The PDK used here is IHP SG13G2 with a modified .lib file: the timing, capacitance and power values were changed, while the .lef, .gds and wire RC files are unchanged. All results below are for the modified .lib, and differ from what the original PDK gives.

File: src/rtl/approx_mac_pkg.sv
// Shared types and constants for the approximate Wallace-tree MAC.
package approx_mac_pkg;
  localparam int BEAT_W = 16;

  typedef enum logic {ACCUM = 1'b0, HOLD = 1'b1} mac_state_e;

  function automatic int prod_w(input int w);
    return 2 * w;
  endfunction
endpackage

File: src/rtl/approx_wallace_reducer.sv
// Partial-product generation and Wallace reduction to sum/carry rows.
// Columns below APPROX_COLS are OR-compressed and never emit a carry.
module one_bit_full_adder (
  input  logic a,
  input  logic b,
  input  logic cin,
  output logic sum,
  output logic cout
);
  assign sum  = a ^ b ^ cin;
  assign cout = (a & b) | (cin & (a ^ b));
endmodule

module one_bit_half_adder (
  input  logic a,
  input  logic b,
  output logic sum,
  output logic cout
);
  assign sum  = a ^ b;
  assign cout = a & b;
endmodule

module approx_wallace_reducer
  import approx_mac_pkg::*;
#(
  parameter int W           = 8,
  parameter int APPROX_COLS = 4
) (
  input  logic [W-1:0]          a,
  input  logic [W-1:0]          b,
  output logic [prod_w(W)-1:0]  sum_row,
  output logic [prod_w(W)-1:0]  carry_row
);
  localparam int PW   = prod_w(W);
  localparam int HMAX = W + 2;

  // Column heights after s reduction stages; c < 0 returns the tallest column.
  // Column PW is a sink for carries out of the top column and is never reduced.
  function automatic int hinfo(input int s, input int c);
    int h  [0:33];
    int nh [0:33];
    int mx;
    if (c > PW) return 0;
    for (int k = 0; k <= 33; k++) h[k] = 0;
    for (int k = APPROX_COLS; k < PW; k++)
      for (int i = 0; i < W; i++)
        if (k - i >= 0 && k - i < W) h[k] = h[k] + 1;
    for (int st = 0; st < s; st++) begin
      for (int k = 0; k <= 33; k++) nh[k] = 0;
      for (int k = 0; k < PW; k++) begin
        nh[k]   = nh[k]   + h[k] / 3 + ((h[k] % 3 != 0) ? 1 : 0);
        nh[k+1] = nh[k+1] + h[k] / 3 + ((h[k] % 3 == 2) ? 1 : 0);
      end
      for (int k = 0; k <= 33; k++) h[k] = nh[k];
    end
    if (c >= 0) return h[c];
    mx = 0;
    for (int k = 0; k < PW; k++) if (h[k] > mx) mx = h[k];
    return mx;
  endfunction

  function automatic int num_stages();
    int s;
    s = 0;
    while (s < 16 && hinfo(s, -1) > 2) s++;
    return s;
  endfunction

  localparam int NS = num_stages();

  logic m [0:NS][0:PW][0:HMAX-1];
  logic [PW-1:0] or_row;

  for (genvar c = 0; c <= PW; c++) begin : g_init
    localparam int LO = (c > W - 1) ? c - W + 1 : 0;
    for (genvar r = 0; r < HMAX; r++) begin : g_row
      if (r < hinfo(0, c)) begin : g_pp
        assign m[0][c][r] = a[LO+r] & b[c-LO-r];
      end else begin : g_z
        assign m[0][c][r] = 1'b0;
      end
    end
  end

  // Each stage: 3 bits -> FA, leftover 2 -> HA, leftover 1 passes.
  // Next column layout is [own sums/pass | carries from column c-1 | zeros].
  for (genvar s = 0; s < NS; s++) begin : g_stg
    for (genvar c = 0; c <= PW; c++) begin : g_col
      localparam int H    = hinfo(s, c);
      localparam int NFA  = H / 3;
      localparam int NHA  = (H % 3 == 2) ? 1 : 0;
      localparam int PASS = (H % 3 == 1) ? 1 : 0;
      localparam int HN   = hinfo(s + 1, c);
      localparam int H1   = hinfo(s, c + 1);
      localparam int CB   = (c + 1 >= PW) ? 0 : H1 / 3 + ((H1 % 3 != 0) ? 1 : 0);
      if (c < PW) begin : g_red
        for (genvar f = 0; f < NFA; f++) begin : g_fa
          one_bit_full_adder u_fa (
            .a   (m[s][c][3*f]),
            .b   (m[s][c][3*f+1]),
            .cin (m[s][c][3*f+2]),
            .sum (m[s+1][c][f]),
            .cout(m[s+1][c+1][CB+f])
          );
        end
        if (NHA != 0) begin : g_ha
          one_bit_half_adder u_ha (
            .a   (m[s][c][3*NFA]),
            .b   (m[s][c][3*NFA+1]),
            .sum (m[s+1][c][NFA]),
            .cout(m[s+1][c+1][CB+NFA])
          );
        end
        if (PASS != 0) begin : g_pass
          assign m[s+1][c][NFA] = m[s][c][3*NFA];
        end
      end
      for (genvar r = HN; r < HMAX; r++) begin : g_zero
        assign m[s+1][c][r] = 1'b0;
      end
    end
  end

  always_comb begin
    or_row = '0;
    for (int i = 0; i < W; i++)
      for (int j = 0; j < W; j++)
        if (i + j < APPROX_COLS) or_row[i+j] = or_row[i+j] | (a[i] & b[j]);
  end

  // Approximated columns hold zero in the tree, so OR-ing them in is exact.
  for (genvar c = 0; c < PW; c++) begin : g_out
    assign sum_row[c]   = m[NS][c][0] | or_row[c];
    assign carry_row[c] = m[NS][c][1];
  end
endmodule

File: src/rtl/approx_wallace_mac.sv
// Pipelined approximate multiply-accumulate with per-frame result handshake.
// Optional macro ACC_SATURATE_EN: clamp the accumulator on overflow instead of wrapping.
module approx_wallace_mac
  import approx_mac_pkg::*;
#(
  parameter int W           = 8,
  parameter int APPROX_COLS = 4,
  parameter int ACC_W       = 24
) (
  input  logic              clk,
  input  logic              rst,
  input  logic              in_valid,
  output logic              in_ready,
  input  logic [W-1:0]      in_a,
  input  logic [W-1:0]      in_b,
  input  logic              in_last,
  output logic              out_valid,
  input  logic              out_ready,
  output logic [ACC_W-1:0]  out_acc,
  output logic [BEAT_W-1:0] out_beats,
  output logic              out_ovf
);
  localparam int PW     = prod_w(W);
  localparam int STAGES = 2;

  mac_state_e        state, state_nxt;
  logic              adv;
  logic [STAGES:0]   vld_pipe, last_pipe;
  logic [W-1:0]      s1_a, s1_b;
  logic [PW-1:0]     red_sum, red_cy, s2_sum, s2_cy, s3_prod;
  logic [ACC_W:0]    sum_ext;
  logic [ACC_W-1:0]  acc, acc_nxt, acc_add, res_acc_nxt;
  logic [BEAT_W-1:0] cnt, cnt_nxt, cnt_inc, res_beats_nxt;
  logic              flag, flag_nxt, res_ovf_nxt, carry;

  assign out_valid = (state == HOLD);
  assign adv       = !out_valid || out_ready;
  assign in_ready  = adv;

  approx_wallace_reducer #(.W(W), .APPROX_COLS(APPROX_COLS)) u_red (
    .a        (s1_a),
    .b        (s1_b),
    .sum_row  (red_sum),
    .carry_row(red_cy)
  );

  always_ff @(posedge clk) begin
    if (rst) begin
      vld_pipe  <= '0;
      last_pipe <= '0;
      s1_a      <= '0;
      s1_b      <= '0;
      s2_sum    <= '0;
      s2_cy     <= '0;
      s3_prod   <= '0;
    end else if (adv) begin
      vld_pipe  <= {vld_pipe[STAGES-1:0], in_valid};
      last_pipe <= {last_pipe[STAGES-1:0], in_valid & in_last};
      s1_a      <= in_a;
      s1_b      <= in_b;
      s2_sum    <= red_sum;
      s2_cy     <= red_cy;
      s3_prod   <= s2_sum + s2_cy;
    end
  end

  assign sum_ext = {1'b0, acc} + {{(ACC_W + 1 - PW){1'b0}}, s3_prod};
  assign carry   = sum_ext[ACC_W];
`ifdef ACC_SATURATE_EN
  assign acc_add = carry ? {ACC_W{1'b1}} : sum_ext[ACC_W-1:0];
`else
  assign acc_add = sum_ext[ACC_W-1:0];
`endif
  assign cnt_inc = (cnt == {BEAT_W{1'b1}}) ? cnt : cnt + 1'b1;

  always_comb begin
    state_nxt     = state;
    acc_nxt       = acc;
    cnt_nxt       = cnt;
    flag_nxt      = flag;
    res_acc_nxt   = out_acc;
    res_beats_nxt = out_beats;
    res_ovf_nxt   = out_ovf;
    if (state == HOLD && out_ready) state_nxt = ACCUM;
    // A closing beat overrides the HOLD release, reloading the result in place.
    if (adv && vld_pipe[STAGES]) begin
      if (last_pipe[STAGES]) begin
        res_acc_nxt   = acc_add;
        res_beats_nxt = cnt_inc;
        res_ovf_nxt   = flag | carry;
        acc_nxt       = '0;
        cnt_nxt       = '0;
        flag_nxt      = 1'b0;
        state_nxt     = HOLD;
      end else begin
        acc_nxt  = acc_add;
        cnt_nxt  = cnt_inc;
        flag_nxt = flag | carry;
      end
    end
  end

  always_ff @(posedge clk) begin
    if (rst) begin
      state     <= ACCUM;
      acc       <= '0;
      cnt       <= '0;
      flag      <= 1'b0;
      out_acc   <= '0;
      out_beats <= '0;
      out_ovf   <= 1'b0;
    end else begin
      state     <= state_nxt;
      acc       <= acc_nxt;
      cnt       <= cnt_nxt;
      flag      <= flag_nxt;
      out_acc   <= res_acc_nxt;
      out_beats <= res_beats_nxt;
      out_ovf   <= res_ovf_nxt;
    end
  end
endmodule
File: config.mk
export PLATFORM = ihp-sg13g2
export DESIGN_NAME = approx_wallace_mac
export DESIGN_NICKNAME = d
export VERILOG_FILES = /design/src/rtl/approx_mac_pkg.sv /design/src/rtl/approx_wallace_reducer.sv /design/src/rtl/approx_wallace_mac.sv
export SDC_FILE = /design/constraint.sdc
export NUM_CORES = 1
export LEC_CHECK = 0
export BUFFER_PORTS_ARGS = -buffer_cell sg13g2_buf_2
export CAP_MARGIN = 10
export CORE_ASPECT_RATIO = 1.25
export CORE_UTILIZATION = 25
export DETAILED_ROUTE_END_ITERATION = 16
export LIB_FILES = /design/modified/sg13g2_stdcell_typ_1p20V_25C.lib
export PLACE_DENSITY = 0.52
export RECOVER_POWER = 100
export SETUP_SLACK_MARGIN = 0.4
export SYNTH_ARGS = -nofsm -noshare
export SYNTH_HDL_FRONTEND = slang
export SYNTH_HIERARCHICAL = 1
export SYNTH_SLANG_ARGS = --single-unit
export TNS_END_PERCENT = 50
File: constraint.sdc
create_clock -name clk -period 2.9 [get_ports clk]
set_input_delay 0.29 -clock clk [delete_from_list [all_inputs] [get_ports clk]]
set_output_delay 0.29 -clock clk [all_outputs]
set_load 0.1 [all_outputs]
File: ihp-sg13g2_excerpts/config.mk
# From ihp-sg13g2/config.mk (excerpt)
# The design's config.mk overrides what is set with ?=.
export DONT_USE_CELLS += \
sg13g2_lgcp_1 \
sg13g2_sighold \
sg13g2_slgcp_1 \
sg13g2_dfrbp_2
export CORE_MARGIN ?= 17.5
export PLACE_DENSITY ?= 0.65
export MIN_ROUTING_LAYER    ?= Metal2
export MAX_ROUTING_LAYER    ?= Metal5
File: ihp-sg13g2_excerpts/tech.lef
# From ihp-sg13g2/lef/sg13g2_tech.lef (excerpt)
LAYER Metal2
  TYPE ROUTING ;
  DIRECTION VERTICAL ;
  PITCH 0.48 ;
  WIDTH 0.20 ;
END Metal2
LAYER Metal3
  TYPE ROUTING ;
  DIRECTION HORIZONTAL ;
  PITCH 0.42 ;
  WIDTH 0.20 ;
END Metal3
LAYER Metal4
  TYPE ROUTING ;
  DIRECTION VERTICAL ;
  PITCH 0.48 ;
  WIDTH 0.20 ;
END Metal4
LAYER Metal5
  TYPE ROUTING ;
  DIRECTION HORIZONTAL ;
  PITCH 0.42 ;
  WIDTH 0.20 ;
END Metal5
# From ihp-sg13g2/lef/sg13g2_stdcell.lef (excerpt)
SITE CoreSite
  CLASS CORE ;
  SIZE 0.48 BY 3.78 ;
END CoreSite
File: ihp-sg13g2_excerpts/setRC.tcl
# From ihp-sg13g2/setRC.tcl (excerpt)
# Resistance in kohm and capacitance in pF, per um of wire. Final timing uses extracted values instead.
set_layer_rc -layer Metal2 -resistance 2.53519E-03 -capacitance 1.69121E-04
set_layer_rc -layer Metal3 -resistance 1.54329E-03 -capacitance 1.82832E-04
set_layer_rc -layer Metal4 -resistance 6.31424E-04 -capacitance 1.66454E-04
set_layer_rc -layer Metal5 -resistance 6.84051E-04 -capacitance 8.57431E-05
set_wire_rc -signal -resistance 2.07259E-03 -capacitance 1.73072E-04
set_wire_rc -clock -resistance 2.48603E-03 -capacitance 1.44812E-04
File: ihp-sg13g2_excerpts/modified/cells.lib
/* modified .lib: these are not the original PDK's values */
/* An excerpt, not the whole library; the values are the modified ones that the flow read. It holds,
   for a selection of cell families, the type with the most total area after synthesis of run 1. It
   also covers part of the worst setup path after synthesis of run 1. Delay tables are given for
   some arcs of that path, cut to the rows and columns near its slews and loads. The other tables
   are samples, cut to their first index points. Everything else is left out. */
/* /design/modified/sg13g2_stdcell_typ_1p20V_25C.lib (modified) */
library (sg13g2_stdcell_typ_1p20V_25C) {
  delay_model : table_lookup;
  capacitive_load_unit (1,pf);
  leakage_power_unit : "1pW";
  time_unit : "1ns";
  voltage_unit : "1V";
  nom_voltage : 1.2;
  power_lut_template (POWER_7x7ds1) {
    variable_1 : input_transition_time;
    variable_2 : total_output_net_capacitance;
  }
  lu_table_template (TIMING_DELAY_7x7ds1) {
    variable_1 : input_net_transition;
    variable_2 : total_output_net_capacitance;
  }
  power_lut_template (passive_POWER_7x1ds1) {
    variable_1 : input_transition_time;
  }
  cell (sg13g2_a21oi_1) {
    area : 9.072;
    cell_leakage_power : 139.662;
    pin (Y) {
      direction : "output";
      function : "!((A1*A2)+B1)";
      internal_power () {
        related_pin : "B1";
        rise_power (POWER_7x7ds1) {
          index_1 ("0.0186, 0.0966, 0.174");
          index_2 ("0.001, 0.0234, 0.039");
          values ( \
            "0.0034615, 0.00415215, 0.00408844", \
            "0.00336975, 0.00376802, 0.00384215", \
            "0.00360745, 0.00364986, 0.0037417" \
          );
        }
      }
    }
    pin (A1) {
      direction : "input";
      capacitance : 0.00283308;
    }
    pin (A2) {
      direction : "input";
      capacitance : 0.00286652;
    }
    pin (B1) {
      direction : "input";
      capacitance : 0.00270559;
    }
  }
  cell (sg13g2_a21oi_2) {
    area : 14.5152;
    pin (Y) {
      direction : "output";
      function : "!((A1*A2)+B1)";
      timing () {
        related_pin : "A2";
        timing_sense : negative_unate;
        timing_type : combinational;
        cell_rise (TIMING_DELAY_7x7ds1) {
          index_1 ("0.0186, 0.0966, 0.174");
          index_2 ("0.001, 0.0468, 0.078");
          values ( \
            "0.0530352, 0.193152, 0.287095", \
            "0.0816905, 0.22761, 0.321686", \
            "0.0983165, 0.256559, 0.351596" \
          );
        }
      }
    }
    pin (A1) {
      direction : "input";
      capacitance : 0.00546426;
    }
    pin (A2) {
      direction : "input";
      capacitance : 0.00571546;
    }
    pin (B1) {
      direction : "input";
      capacitance : 0.0053017;
    }
  }
  cell (sg13g2_and2_1) {
    area : 9.072;
    cell_leakage_power : 214.672;
    pin (X) {
      direction : "output";
      function : "(A*B)";
    }
    pin (A) {
      direction : "input";
      capacitance : 0.00266969;
    }
    pin (B) {
      direction : "input";
      capacitance : 0.00266293;
    }
  }
  cell (sg13g2_and2_2) {
    area : 10.8864;
    pin (X) {
      direction : "output";
      function : "(A*B)";
      timing () {
        related_pin : "B";
        timing_sense : positive_unate;
        timing_type : combinational;
        cell_rise (TIMING_DELAY_7x7ds1) {
          index_1 ("0.0186, 0.0966");
          index_2 ("0.001, 0.0468");
          values ( \
            "0.100203, 0.190493", \
            "0.139184, 0.230292" \
          );
        }
      }
    }
    pin (A) {
      direction : "input";
      capacitance : 0.00266557;
    }
    pin (B) {
      direction : "input";
      capacitance : 0.00268088;
    }
  }
  cell (sg13g2_buf_1) {
    area : 7.2576;
    cell_leakage_power : 116.936;
    pin (X) {
      direction : "output";
      function : "A";
    }
    pin (A) {
      direction : "input";
      capacitance : 0.00289714;
    }
  }
  cell (sg13g2_buf_16) {
    area : 45.36;
    pin (X) {
      direction : "output";
      function : "A";
      timing () {
        related_pin : "A";
        timing_sense : positive_unate;
        timing_type : combinational;
        cell_fall (TIMING_DELAY_7x7ds1) {
          index_1 ("0.0186, 0.0966, 0.174");
          index_2 ("0.001, 0.3744");
          values ( \
            "0.0940531, 0.193044", \
            "0.149234, 0.250153", \
            "0.185872, 0.289833" \
          );
        }
      }
    }
    pin (A) {
      direction : "input";
      capacitance : 0.0218239;
    }
  }
  cell (sg13g2_dfrbpq_1) {
    area : 48.9888;
    cell_leakage_power : 1036.35;
    pin (Q) {
      direction : "output";
      function : "IQ";
      timing () {
        related_pin : "CLK";
        timing_sense : non_unate;
        timing_type : rising_edge;
        cell_rise (TIMING_DELAY_7x7ds1) {
          index_1 ("0.0186, 0.0966, 0.174");
          index_2 ("0.001, 0.0234");
          values ( \
            "0.162564, 0.230418", \
            "0.201638, 0.27009", \
            "0.228334, 0.29666" \
          );
        }
      }
    }
    pin (CLK) {
      direction : "input";
      capacitance : 0.0034898;
      internal_power () {
        rise_power (passive_POWER_7x1ds1) {
          index_1 ("0.0186, 0.0966, 0.174");
          values ( \
            "0.0193319, 0.0186559, 0.0187021" \
          );
        }
      }
    }
    pin (D) {
      direction : "input";
      capacitance : 0.00178872;
    }
    pin (RESET_B) {
      direction : "input";
      capacitance : 0.00640919;
    }
    ff (IQ,IQN) {
      clear : "RESET_B'";
      clocked_on : "CLK";
      next_state : "D";
    }
  }
  cell (sg13g2_inv_1) {
    area : 5.4432;
    cell_leakage_power : 110.256;
    pin (Y) {
      direction : "output";
      function : "!(A)";
      timing () {
        related_pin : "A";
        timing_sense : negative_unate;
        timing_type : combinational;
        cell_rise (TIMING_DELAY_7x7ds1) {
          index_1 ("0.0186, 0.0966");
          index_2 ("0.001, 0.0234, 0.039");
          values ( \
            "0.0333148, 0.137533, 0.207582", \
            "0.0645301, 0.206354, 0.279194" \
          );
        }
      }
    }
    pin (A) {
      direction : "input";
      capacitance : 0.00298215;
    }
  }
  cell (sg13g2_mux2_1) {
    area : 18.144;
    cell_leakage_power : 470.507;
    pin (X) {
      direction : "output";
      function : "(!S*A0)+(S*A1)";
      timing () {
        related_pin : "A0";
        timing_sense : positive_unate;
        timing_type : combinational;
        cell_rise (TIMING_DELAY_7x7ds1) {
          index_1 ("0.0186, 0.0966, 0.174");
          index_2 ("0.001, 0.0234");
          values ( \
            "0.125198, 0.23711", \
            "0.181476, 0.293915", \
            "0.219773, 0.333627" \
          );
        }
      }
    }
    pin (A0) {
      direction : "input";
      capacitance : 0.00244688;
    }
    pin (A1) {
      direction : "input";
      capacitance : 0.00253846;
    }
    pin (S) {
      direction : "input";
      capacitance : 0.00444427;
    }
  }
  cell (sg13g2_nand2_1) {
    area : 7.2576;
    cell_leakage_power : 107.244;
    pin (Y) {
      direction : "output";
      function : "!(A*B)";
    }
    pin (A) {
      direction : "input";
      capacitance : 0.00285707;
    }
    pin (B) {
      direction : "input";
      capacitance : 0.00294834;
    }
  }
  cell (sg13g2_nand3_1) {
    area : 9.072;
    pin (Y) {
      direction : "output";
      function : "!(A*B*C)";
      timing () {
        related_pin : "C";
        timing_sense : negative_unate;
        timing_type : combinational;
        cell_fall (TIMING_DELAY_7x7ds1) {
          index_1 ("0.0186, 0.0966");
          index_2 ("0.001, 0.0234");
          values ( \
            "0.07944, 0.267593", \
            "0.115221, 0.311031" \
          );
        }
      }
    }
    pin (A) {
      direction : "input";
      capacitance : 0.00285097;
    }
    pin (B) {
      direction : "input";
      capacitance : 0.0029794;
    }
    pin (C) {
      direction : "input";
      capacitance : 0.00294938;
    }
  }
  cell (sg13g2_nor2_1) {
    area : 7.2576;
    cell_leakage_power : 127.702;
    pin (Y) {
      direction : "output";
      function : "!(A+B)";
      timing () {
        related_pin : "B";
        timing_sense : negative_unate;
        timing_type : combinational;
        cell_fall (TIMING_DELAY_7x7ds1) {
          index_1 ("0.0186, 0.0966, 0.174");
          index_2 ("0.001, 0.0234");
          values ( \
            "0.032908, 0.110611", \
            "0.0647947, 0.179671", \
            "0.0818154, 0.231235" \
          );
        }
      }
    }
    pin (A) {
      direction : "input";
      capacitance : 0.00301027;
    }
    pin (B) {
      direction : "input";
      capacitance : 0.00288987;
    }
  }
  cell (sg13g2_o21ai_1) {
    area : 9.072;
    cell_leakage_power : 150.702;
    pin (Y) {
      direction : "output";
      function : "!((A1+A2)*B1)";
      timing () {
        related_pin : "A1";
        timing_sense : negative_unate;
        timing_type : combinational;
        cell_rise (TIMING_DELAY_7x7ds1) {
          index_1 ("0.0186, 0.0966");
          index_2 ("0.001, 0.0234, 0.039");
          values ( \
            "0.0868939, 0.290715, 0.430279", \
            "0.123953, 0.332842, 0.472774" \
          );
        }
      }
    }
    pin (A1) {
      direction : "input";
      capacitance : 0.00407958;
    }
    pin (A2) {
      direction : "input";
      capacitance : 0.00404213;
    }
    pin (B1) {
      direction : "input";
      capacitance : 0.00388365;
    }
  }
  cell (sg13g2_or2_1) {
    area : 9.072;
    cell_leakage_power : 206.811;
    pin (X) {
      direction : "output";
      function : "(A+B)";
      timing () {
        related_pin : "A";
        timing_sense : positive_unate;
        timing_type : combinational;
        cell_rise (TIMING_DELAY_7x7ds1) {
          index_1 ("0.0186, 0.0966");
          index_2 ("0.001, 0.0234");
          values ( \
            "0.065949, 0.143139", \
            "0.109431, 0.187233" \
          );
        }
      }
    }
    pin (A) {
      direction : "input";
      capacitance : 0.00207375;
    }
    pin (B) {
      direction : "input";
      capacitance : 0.00192958;
    }
  }
  cell (sg13g2_tiehi) {
    area : 7.2576;
    cell_leakage_power : 92.9058;
    pin (L_HI) {
      direction : "output";
      function : "1";
    }
  }
  cell (sg13g2_xnor2_1) {
    area : 14.5152;
    cell_leakage_power : 196.715;
    pin (Y) {
      direction : "output";
      function : "!(A^B)";
      timing () {
        related_pin : "A";
        timing_sense : non_unate;
        timing_type : combinational;
        cell_rise (TIMING_DELAY_7x7ds1) {
          index_1 ("0.0186, 0.0966, 0.174");
          index_2 ("0.001, 0.0234, 0.039");
          values ( \
            "0.0750666, 0.257253, 0.381359", \
            "0.113074, 0.301645, 0.426253", \
            "0.136685, 0.339986, 0.465671" \
          );
        }
      }
      internal_power () {
        related_pin : "B";
        rise_power (POWER_7x7ds1) {
          index_1 ("0.0186, 0.0966");
          index_2 ("0.001, 0.0234");
          values ( \
            "0.00747738, 0.0074463", \
            "0.00716042, 0.00730861" \
          );
        }
      }
    }
    pin (A) {
      direction : "input";
      capacitance : 0.00494718;
    }
    pin (B) {
      direction : "input";
      capacitance : 0.00447771;
    }
  }
}
Results with the modified .lib:
The excerpt's cells in the synthesized netlist of run 1
{ "synth_cells_by_type": {"columns": ["lib_cell", "n", "area_um2"], "rows": [
  ["dfrbpq_1", 153, 7495.3],
  ["xnor2_1", 136, 1974.1],
  ["a21oi_1", 161, 1460.6],
  ["nand2_1", 172, 1248.3],
  ["nor2_1", 162, 1175.7],
  ["and2_1", 98, 889.1],
  ["buf_1", 79, 573.4],
  ["o21ai_1", 44, 399.2],
  ["mux2_1", 16, 290.3],
  ["nand3_1", 15, 136.1],
  ["inv_1", 24, 130.6],
  ["or2_1", 14, 127.0],
  ["a21oi_2", 5, 72.6],
  ["buf_16", 1, 45.4],
  ["and2_2", 2, 21.8],
  ["tiehi", 1, 7.3],
  ["other types (21)", 199, 2477.4],
  ["all cells", 1282, 18523.9]
]} }

Worst setup path after synthesis of run 1, arc by arc
OpenSTA, ideal clock, no wires.
{ "synth_path_start": {"kind": "flip-flop to flip-flop", "launch_clock_arrival_ns": 0.0000} }
{ "synth_path_arcs": {"columns": ["lib_cell", "pins", "edge_in_out", "in_slew_ns", "load_pF", "cell_delay_ns"], "rows": [
  ["dfrbpq_1", "CLK->Q", "rise->rise", 0.0000, 0.0112, 0.1839],
  ["buf_8", "A->X", "rise->rise", 0.0584, 0.0244, 0.1257],
  ["and4_1", "A->X", "rise->rise", 0.0409, 0.0112, 0.1856],
  ["buf_8", "A->X", "rise->rise", 0.0814, 0.0156, 0.1372],
  ["and4_1", "D->X", "rise->rise", 0.0363, 0.0112, 0.2130],
  ["buf_8", "A->X", "rise->rise", 0.0814, 0.0130, 0.1357],
  ["and2_2", "B->X", "rise->rise", 0.0344, 0.0156, 0.1369],
  ["and2_2", "B->X", "rise->rise", 0.0587, 0.0112, 0.1403],
  ["buf_8", "A->X", "rise->rise", 0.0491, 0.0182, 0.1154],
  ["and4_1", "D->X", "rise->rise", 0.0359, 0.0112, 0.2128],
  ["buf_8", "A->X", "rise->rise", 0.0814, 0.0188, 0.1391],
  ["and3_2", "C->X", "rise->rise", 0.0385, 0.0112, 0.1768],
  ["buf_8", "A->X", "rise->rise", 0.0582, 0.0206, 0.1234],
  ["nand3_1", "C->Y", "rise->fall", 0.0382, 0.0045, 0.1184],
  ["buf_4", "A->X", "fall->fall", 0.0953, 0.0486, 0.1978],
  ["buf_16", "A->X", "fall->fall", 0.0785, 0.0419, 0.1474],
  ["a21oi_2", "A2->Y", "fall->rise", 0.0384, 0.0030, 0.0664],
  ["nor2_1", "B->Y", "rise->fall", 0.0486, 0.0054, 0.0630],
  ["nor3_2", "C->Y", "fall->rise", 0.0608, 0.0018, 0.0936]
]} }
{ "synth_path_end": {"t_arrival_ns": 2.7124, "t_required_ns": 2.7546, "path_slack_ns": 0.0422} }

Results with the modified .lib:
==> out/summary.txt, run 1 <==
=================================================================================
Power density over the cells                                           423 mW/mm²
Fmax                                                                    0.387 GHz
Data required time of the critical path                                   3.27 ns
Fin crit share                                                              0.890
Sequential share of power                                                   0.537
Internal power of the cells                                               8.31 mW
ANT cells                                                                       0
Number of buffers on the longest clock path                                     3
Post-route setup TNS                                                         0 ns
Via density per instance                                                     5.45
Highest routed layer                                                       Metal5
Port Buffers                                                                   63
Estimated wirelength of the detail-placed design                          25.6 mm
Switching power summed over all nets                                      1.35 mW
Total routing usage reported by global routing                             0.0468
Slew at the pin closest to its max-slew limit                            0.673 ns
Number of DRC markers in iteration 0                                          298
Clock tree from TritonCTS                                                   built
Gpl congestion                                                              0.467
Count of endpoints failing setup in the final report                            0
First-pass GRT wire length                                                54.0 mm
Biggest fanout along the worst timing path                                      3
Number of ports placed on the die boundary                                     64
Metal2 WL                                                                 19.2 mm
Metal3 routed WL                                                          14.3 mm
Total via count after detailed routing                                       8777
Class of the most critical hold timing path                             in -> reg
Cell at the root of the clock tree                                         buf_16
Worst slew margin relative to its limit                                     0.732
Inserted Clock Buffers                                                         49
Crit path kind                                                         reg -> reg
Well Taps                                                                       0
Starting density of the core                                                0.252
Fraction of power spent switching nets                                      0.139
Violated checks                                                      max-fanout violations
Sink Count                                                                    153
Pin count of the biggest net entering global routing                           17
Total wire length after detailed routing                                  34.0 mm
Layout overhead on the synthesized area                                     23.4%
Wire length on Metal4                                                      547 µm
Max_cap viols                                                                   0
Placed cell count                                                            1506
Worst setup SP type                                                     flip-flop
Leading cell type in the layout, fill and taps excluded                   nand2_1
Residual DRC count                                                              0
Final std cells w/o fill                                                     1609
Fraction of final layout cells with drive strength greater than 1          0.0721
Height of the die                                                          339 µm
Crit. End Element                                                       flip-flop
Worst Path Arrival                                                        2.96 ns
Total count of max-transition violations in the final report                    0
Chip width                                                                 278 µm
Core Rows                                                                      80
Result of the run                                                    finished with violations
Global route total overflow                                                     0
Clk slew on worst S/H paths                                               0.03 ns
Pins over their fanout limit                                                    1
Unrepaired setup endpoints after global routing                              true
Number of nets with antenna violations after routing                            0
Clock power frac                                                            0.423
Proportion of power drawn by combinational gates                            0.041
Latest clock arrival within the worst-skew pair                           0.51 ns
Core outline area                                                      0.0734 mm²
Count of final hold-check violations                                            0
Final critical-path required period                                       2.58 ns
Worst Clk Skew                                                          0.0216 ns
Mean area per synthesized cell                                           14.5 µm²
H-tree Lvls                                                                     5
Number of optimization iterations in the first detailed-route pass              4
Fill count                                                                   4956
Most frequent cells in the layout                                    nand2_1, buf_1, nor2_1
Number of antenna violations at the first check in global routing               0
Summed instance area of the synthesized netlist                        0.0185 mm²
Leakage component of the power                                            5160 nW
Wire length per cell                                                      21.1 µm
Number of nets in the final layout                                           1625
Count of mapped cells out of synthesis                                       1281
Via count of the first global-routing pass                                   8918
Yosys warnings                                                                 56
Full die area                                                          0.0945 mm²
Worst IR drop on VDD                                                      6.52 mV
=================================================================================
[critical path, stage by stage (launching register included)]
cell and delay, ns:
dfrbpq_1 0.21, and2_1 0.15, a221oi_1 0.12, nor3_1 0.38, nor3_1 0.17, nor4_1 0.38, a21o_1 0.19, a221oi_1 0.09
or4_1 0.30, a21oi_1 0.16, xnor2_1 0.17, a21o_1 0.13
[area by class of cell]
cell class                 instances  area (µm²)  area share
inverter                          24         131     0.00572
sequential                       153        7510       0.329
timing repair buffer             211        1750      0.0767
tie                              160        1160      0.0508
clock buffer                      56        2290       0.100
multi-input combinational       1005       10000       0.438
[routing by layer]
metal,up-vias,GRT usage
Metal4,2,0.000806
Metal2,3841,0.117
Metal5,-,0
Metal1,4850,-
Metal3,84,0.0732
[state kept, by name, summed over array words and instances (netlist names), 8 cells and up]
name / count
cnt: 16
out_beats: 16
s2_cy: 16
s1_b: 8
s1_a: 8
s3_prod: 16
acc: 24
s2_sum: 16
out_acc: 24
[repair_timing]
action / 4_1_cts / 5_1_grt
hold endpoints to repair: 16 / 0
hold buffers: 16 / 0
gates resized for setup: 22 / 12
pin swaps: 13 / 22
setup buffers: 11 / 20
endpoints found under the setup margin: 58 / 60
[power by group through the flow]
stage | logic [mW] | registers, mW | clock network, mW
finish | 0.392 | 5.19 | 4.08
floorplan | 0.310 | 5.22 | 0
detailed placement | 0.376 | 5.24 | 0
CTS | 0.395 | 5.19 | 4.13
global route | 0.442 | 5.19 | 4.24
global placement | 0.370 | 5.24 | 0
[per-stage QoR]
step                      hold slack [ns]  total power, mW  setup WS [ns]  area [µm²]  utilization
final                              0.0443             9.66          0.319       22800        0.311
after global routing               0.0334             9.87          0.100       22800        0.311
after CTS                         0.00334             9.71          0.402       22800        0.311
after detailed placement            0.317             5.62          0.136       20100        0.274
after global placement              0.301             5.61          0.224       20100        0.274
after floorplan                     0.289             5.53          0.127       19700            -
[final timing paths]
check / start / endpoint / slack, ns / cells after the start
max: s2_sum[0]$_SDFFE_PP0P_ / s3_prod[14]$_SDFFE_PP0P_ / 0.32 / 11
max reg2reg: s2_sum[0]$_SDFFE_PP0P_ / s3_prod[14]$_SDFFE_PP0P_ / 0.32 / 11
min reg2reg: last_pipe[1]$_SDFFE_PP0P_ / last_pipe[2]$_SDFFE_PP0P_ / 0.32 / 2
min: in_last / last_pipe[0]$_SDFFE_PP0P_ / 0.04 / 3
No activity file was read; power rests on OpenSTA's default activity.
==> run 2: changes to the inputs <==
--- a/constraint.sdc
+++ b/constraint.sdc
@@ -3,2 +3,2 @@
 set_output_delay 0.29 -clock clk [all_outputs]
-set_load 0.1 [all_outputs]
+set_load 0.01 [all_outputs]
Results with the modified .lib:
==> run 2 against run 1 <==
  * The flow still finishes with violations (max-fanout violations)
  * Core utilization down 0.072 points
  * Wire length down 1.2%
  * Via count down 0.33%
  * Register-to-register slack worse by 0.04 ns
  * Clock-buffer cell count unchanged
  * Hold slack better by 0.017 ns
  * Cell count up 0.12%
  * Maximum frequency down 1.7%
  * Critical endpoint is now out_acc[23]$_SDFFE_PP0P_
  * Largest power group unchanged
==> out/summary.txt, run 2 (synthesis results as in run 1) <==
=================================================================================
Result of the run                                                    finished with violations
Violated checks                                                      max-fanout violations
Leakage component of the power                                            5160 nW   about the same
Number of nets with antenna violations after routing                            0   unchanged
H-tree Lvls                                                                     5   unchanged
Top Registers                                                        acc (24), out_acc (24)
Unrepaired setup endpoints after global routing                              true
Fill count                                                                   4957   +0.020%
Data required time of the critical path                                   3.25 ns   -0.02 ns
Metal2 WL                                                                 18.9 mm   -1.3%
Chip width                                                                 278 µm   unchanged
Biggest fanout along the worst timing path                                      7   +4
Final cell utilization of the core                                          0.310   -0.000716
Total routing usage reported by global routing                             0.0468   about the same
Fraction of power spent switching nets                                      0.139   -0.000450
Sequential share of power                                                   0.537   about the same
Clock power frac                                                            0.423   about the same
Layout overhead on the synthesized area                                     23.1%
Pins over their fanout limit                                                    1   unchanged
ANT cells                                                                       0   unchanged
Fin crit share                                                              0.905   +0.0151
Final Hold Slack                                                        0.0615 ns   +0.0172 ns
Via density per instance                                                     5.43   -0.45%
Total via count after detailed routing                                       8748   -0.33%
Power density over the cells                                           424 mW/mm²   +0.17%
Latest clock arrival within the worst-skew pair                           0.50 ns   about the same
Inserted Clock Buffers                                                         49   unchanged
Highest routed layer                                                       Metal5
Pin count of the biggest net entering global routing                           17   unchanged
Slew at the pin closest to its max-slew limit                            0.378 ns   -0.295 ns
Placed cell count                                                            1511   +0.33%
Total count of max-transition violations in the final report                    0   unchanged
Via count of the first global-routing pass                                   8935   +0.19%
Core Rows                                                                      80   unchanged
Internal power of the cells                                               8.31 mW   about the same
Global route total overflow                                                     0   unchanged
Number of antenna violations at the first check in global routing               0   unchanged
Well Taps                                                                       0   unchanged
Clock tree from TritonCTS                                                   built
Final design instance area without fill                                0.0228 mm²   -0.23%
Worst Clk Skew                                                          0.0106 ns   -0.0110 ns
Cell at the root of the clock tree                                         buf_16
Metal3 routed WL                                                          14.0 mm   -2.0%
Number of ports placed on the die boundary                                     64   unchanged
Total wire length after detailed routing                                  33.6 mm   -1.2%
Post-route setup TNS                                                         0 ns   unchanged
Height of the die                                                          339 µm   unchanged
Number of DRC markers in iteration 0                                          327   +9.7%
Final critical-path required period                                       2.63 ns   +0.0438 ns
Number of buffers on the longest clock path                                     3   unchanged
First-pass GRT wire length                                                54.3 mm   +0.51%
Crit. End Element                                                       flip-flop
Count of final hold-check violations                                            0   unchanged
Proportion of power drawn by combinational gates                            0.040   about the same
Number of nets in the final layout                                           1627   +0.12%
Fraction of final layout cells with drive strength greater than 1          0.0658   -0.00630
Wire length on Metal4                                                      642 µm   +17%
Gpl congestion                                                              0.468   about the same
Count of endpoints failing setup in the final report                            0   unchanged
Class of the most critical hold timing path                             in -> reg
Max_cap viols                                                                   0   unchanged
Core outline area                                                      0.0734 mm²   unchanged
Residual DRC count                                                              0   unchanged
Worst slew margin relative to its limit                                     0.849   +0.118
Estimated wirelength of the detail-placed design                          25.5 mm   -0.37%
Sink Count                                                                    153   unchanged
Switching power summed over all nets                                      1.34 mW   -0.39%
Worst IR drop on VDD                                                      13.4 mV   +110%
Number of optimization iterations in the first detailed-route pass              4   unchanged
Most frequent cells in the layout                                    buf_1, nand2_1, nor2_1
Leading cell type in the layout, fill and taps excluded                     buf_1
Clk slew on worst S/H paths                                               0.03 ns   about the same
Worst Path Arrival                                                        2.98 ns   +0.02 ns
Full die area                                                          0.0945 mm²   unchanged
Final std cells w/o fill                                                     1611   +0.12%
Wire length per cell                                                      20.9 µm   -1.3%
Port Buffers                                                                   63   unchanged
Post-placement cell area                                               0.0201 mm²   about the same
Worst setup SP type                                                     flip-flop
Starting density of the core                                                0.252   unchanged
Crit path kind                                                         reg -> reg
Fmax                                                                    0.381 GHz   -1.7%
=================================================================================
## run 2: final cells by class
type,count,area (µm²),share of cell area
Tie cell,160,1160,0.0510
Clock buffer,56,2290,0.100
Timing Repair Buffer,213,1730,0.0760
Inverter,24,131,0.00573
Multi-Input combinational cell,1005,9970,0.438
Sequential cell,153,7510,0.329
## run 2: worst paths after layout
| kind | from | slack [ns] | end | cells past startpoint |
|---|---|---|---|---|
| setup / recovery | s3_prod[3]$_SDFFE_PP0P_ | 0.27 | out_acc[23]$_SDFFE_PP0P_ | 12 |
| setup reg to reg | s3_prod[3]$_SDFFE_PP0P_ | 0.27 | out_acc[23]$_SDFFE_PP0P_ | 12 |
| hold reg to reg | flag$_SDFFE_PP0P_ | 0.32 | flag$_SDFFE_PP0P_ | 2 |
| hold / removal | in_last | 0.06 | last_pipe[0]$_SDFFE_PP0P_ | 3 |
## run 2: critical path: stages, from the launching register on
cell and delay (ns):
dfrbpq_1 0.25, nand2_1 0.12, a221oi_1 0.21, nor4_1 0.16, or4_1 0.26, and3_1 0.16, o21ai_1 0.20, nand4_1 0.19
buf_1 0.23, a21oi_1 0.19, and2_1 0.22, xnor2_1 0.13, o21ai_1 0.15
## run 2: what timing repair did
| item | in CTS | in global routing |
|---|---|---|
| setup buffers | 10 | 18 |
| pin swaps | 15 | 18 |
| resized for setup | 24 | 16 |
| hold endpoints to repair | 16 | 0 |
| hold buffers | 16 | 0 |
| endpoints found under the setup margin | 59 | 85 |
## run 2: stage by stage
stage                     setup WS (ns)  power [mW]
after CTS                         0.312        9.71
after detailed placement          0.198        5.61
after global routing              0.100        9.87
after floorplan                   0.127        5.53
final                             0.275        9.66
after global placement            0.241        5.60
## run 2: layer usage
layer	up-vias	GRT usage
Metal5	-	0
Metal4	3	0.000269
Metal3	111	0.0729
Metal1	4859	-
Metal2	3775	0.118
## run 2: power groups by stage
stage	clock, mW	combinational [mW]	sequential [mW]
detailed placement	0	0.371	5.24
finish	4.08	0.388	5.19
floorplan	0	0.310	5.22
global route	4.24	0.439	5.19
CTS	4.13	0.390	5.19
global placement	0	0.366	5.24
==> run 3: changes to the inputs <==
Settings changed: RECOVER_POWER 100 to default, SKIP_LAST_GASP from default to 1, TNS_END_PERCENT 50 to default.
Results with the modified .lib:
==> run 3 against run 2 <==
  * The run still ends with max-fanout violations unresolved
  * Clock power barely moved
  * Non-clock buffer count is 9 lower
  * Core utilization is 0.33 points higher
  * Cell count is 0.56% lower
  * Global-route usage increased by 0.052 points
  * Clock-buffer cell count unchanged
  * Critical path depth stayed put
  * Total power is 0.16% higher
  * Wire length grew 1.5%
  * First-iteration DRC count shrank 3.1%
==> out/summary.txt, run 3 (synthesis results as in run 1) <==
=================================================================================
Final cell utilization of the core                                          0.314   +0.00326
Cell at the root of the clock tree                                         buf_16
Gpl congestion                                                              0.465   -0.56%
Biggest fanout along the worst timing path                                      5   -2
Crit path from                                                       s3_prod[1]$_SDFFE_PP0P_
Final design instance area without fill                                0.0230 mm²   +1.1%
Via density per instance                                                     5.38   -0.94%
Worst Path Arrival                                                        2.89 ns   -0.09 ns
Total routing usage reported by global routing                             0.0473   +0.000522
Count of endpoints failing setup in the final report                            0   unchanged
Number of DRC markers in iteration 0                                          317   -3.1%
Number of ports placed on the die boundary                                     64   unchanged
Fraction of final layout cells with drive strength greater than 1           0.123   +0.0572
Power density over the cells                                           420 mW/mm²   -0.88%
Via count of the first global-routing pass                                   8882   -0.59%
Worst setup SP type                                                     flip-flop
Start point of the worst hold path                                        in_b[0]
Most frequent cells in the layout                                    nand2_1, a21oi_1, nor2_1
Slowest library cell on the worst path                                     mux2_1
Post-route setup TNS                                                         0 ns   unchanged
Number of nets in the final layout                                           1618   -0.55%
Full die area                                                          0.0945 mm²   unchanged
Chip width                                                                 278 µm   unchanged
Total via count after detailed routing                                       8617   -1.5%
ANT cells                                                                       0   unchanged
Unrepaired setup endpoints after global routing                              true
H-tree Lvls                                                                     5   unchanged
Fin crit share                                                              0.869   -0.0366
Buf+Inv Stages, Crit Path                                                       1   unchanged
Total count of max-transition violations in the final report                    0   unchanged
Crit path kind                                                         reg -> reg
Result of the run                                                    finished with violations
Top Registers                                                        acc (24), out_acc (24)
Global route total overflow                                                     0   unchanged
Fmax                                                                    0.397 GHz   +4.2%
Flop2flop setup slack                                                     0.38 ns   +0.11 ns
Core outline area                                                      0.0734 mm²   unchanged
Number of antenna violations at the first check in global routing               0   unchanged
Final critical-path required period                                       2.52 ns   -0.106 ns
Max_cap viols                                                                   0   unchanged
Violated checks                                                      max-fanout violations
Core Rows                                                                      80   unchanged
Leakage component of the power                                            5140 nW   -0.39%
First-pass GRT wire length                                                54.7 mm   +0.72%
Class of the most critical hold timing path                             in -> reg
Number of buffers on the longest clock path                                     3   unchanged
Pins over their fanout limit                                                    1   unchanged
Metal2 WL                                                                 19.7 mm   +4.1%
Total wire length after detailed routing                                  34.1 mm   +1.5%
Metal3 routed WL                                                          13.8 mm   -1.1%
Sink Count                                                                    153   unchanged
Estimated wirelength of the detail-placed design                          25.7 mm   +0.75%
Slew at the pin closest to its max-slew limit                            0.417 ns   +0.0396 ns
Largest stage delay on the critical path                                  0.30 ns   +0.04 ns
Well Taps                                                                       0   unchanged
Height of the die                                                          339 µm   unchanged
Residual DRC count                                                              0   unchanged
Clk slew on worst S/H paths                                               0.03 ns   about the same
Worst slew margin relative to its limit                                     0.834   -0.0158
Source of the worst register-to-register timing path                 s3_prod[1]$_SDFFE_PP0P_
Worst IR drop on VDD                                                      8.64 mV   -35%
Crit. End Element                                                       flip-flop
Number of optimization iterations in the first detailed-route pass              5   +1
Port Buffers                                                                   63   unchanged
Clock tree from TritonCTS                                                   built
Post-placement cell area                                               0.0201 mm²   +0.11%
Number of nets with antenna violations after routing                            0   unchanged
Pin count of the biggest net entering global routing                           17   unchanged
Count of final hold-check violations                                            0   unchanged
Worst Clk Skew                                                          0.0206 ns   +0.0100 ns
Latest clock arrival within the worst-skew pair                           0.52 ns   +0.02 ns
Cells along the critical path                                        nand2_2 > a221oi_1 > nor4_2 > or4_1 > and3_2 > o21ai_1 > nand4_1 > buf_4 > a21oi_2 > mux2_1 > a22oi_1 > nor2_1
Starting density of the core                                                0.252   unchanged
Leading cell type in the layout, fill and taps excluded                   nand2_1
Wire length per cell                                                      21.3 µm   +2.1%
Gate family responsible for the most delay along the worst path      simple AND/OR/NAND/NOR gates
Inserted Clock Buffers                                                         49   unchanged
Wire length on Metal4                                                      586 µm   -8.7%
Data required time of the critical path                                   3.27 ns   +0.02 ns
Layout overhead on the synthesized area                                     24.4%
=================================================================================
-- run 3: cell count changes in the layout (fill, tap and decap cells not counted), sizes merged --
cell         delta
buf             -8
dlygate4sd3     -1
-- run 3: path summary, 6_finish.rpt --
kind | to | depth (start not counted)
hold / removal | s1_b[0]$_SDFFE_PP0P_ | 3
setup / recovery | acc[22]$_SDFFE_PP0P_ | 12
hold reg to reg | flag$_SDFFE_PP0P_ | 2
setup reg to reg | acc[22]$_SDFFE_PP0P_ | 12
-- run 3: area by class of cell --
class | count | area (µm²)
clock buffers | 56 | 2290
repair buffers | 204 | 1840
fillers | 4936 | 50400
multi-input cells | 1005 | 10100
flip-flops and latches | 153 | 7510
inverters | 24 | 132
tie cells | 160 | 1160
-- run 3: power breakdown --
group          switching (mW)  internal [mW]
clock network            1.09           2.99
registers              0.0543           5.13
logic                   0.209          0.187
-- run 3: worst min-delay path: cells and delay by family --
kind,cells,cell delay [ns]
simple gates,1,0.06
buf+inv,1,0.08
compound gates,1,0.07
-- run 3: timing repair --
item / in CTS / in global routing
pin swaps: 14 / 22
hold buffers: 15 / 0
setup buffers: 6 / 17
hold endpoints to repair: 15 / 0
gates resized for setup: 27 / 22
setup endpoints to repair: 48 / 63
gates cloned: 0 / 0
-- run 3: routing by layer --
| metal | track usage | vias to the layer above | part of all wire |
|---|---|---|---|
| Metal5 | 0 | - | 0 |
| Metal1 | - | 4841 | - |
| Metal3 | 0.0717 | 95 | 0.41 |
| Metal4 | 0.000582 | 0 | 0.017 |
| Metal2 | 0.121 | 3681 | 0.58 |
-- run 3: stage by stage --
stage | cells | hold slack (ns) | worst slack, ns | total power [mW]
after global placement | 1508 | 0.314 | 0.223 | 5.61
final | 1602 | 0.0509 | 0.381 | 9.67
after CTS | 1585 | 0.000422 | 0.401 | 9.71
after floorplan | 1439 | 0.289 | 0.127 | 5.53
after global routing | 1602 | 0.0302 | 0.176 | 9.87
after detailed placement | 1508 | 0.311 | 0.166 | 5.62
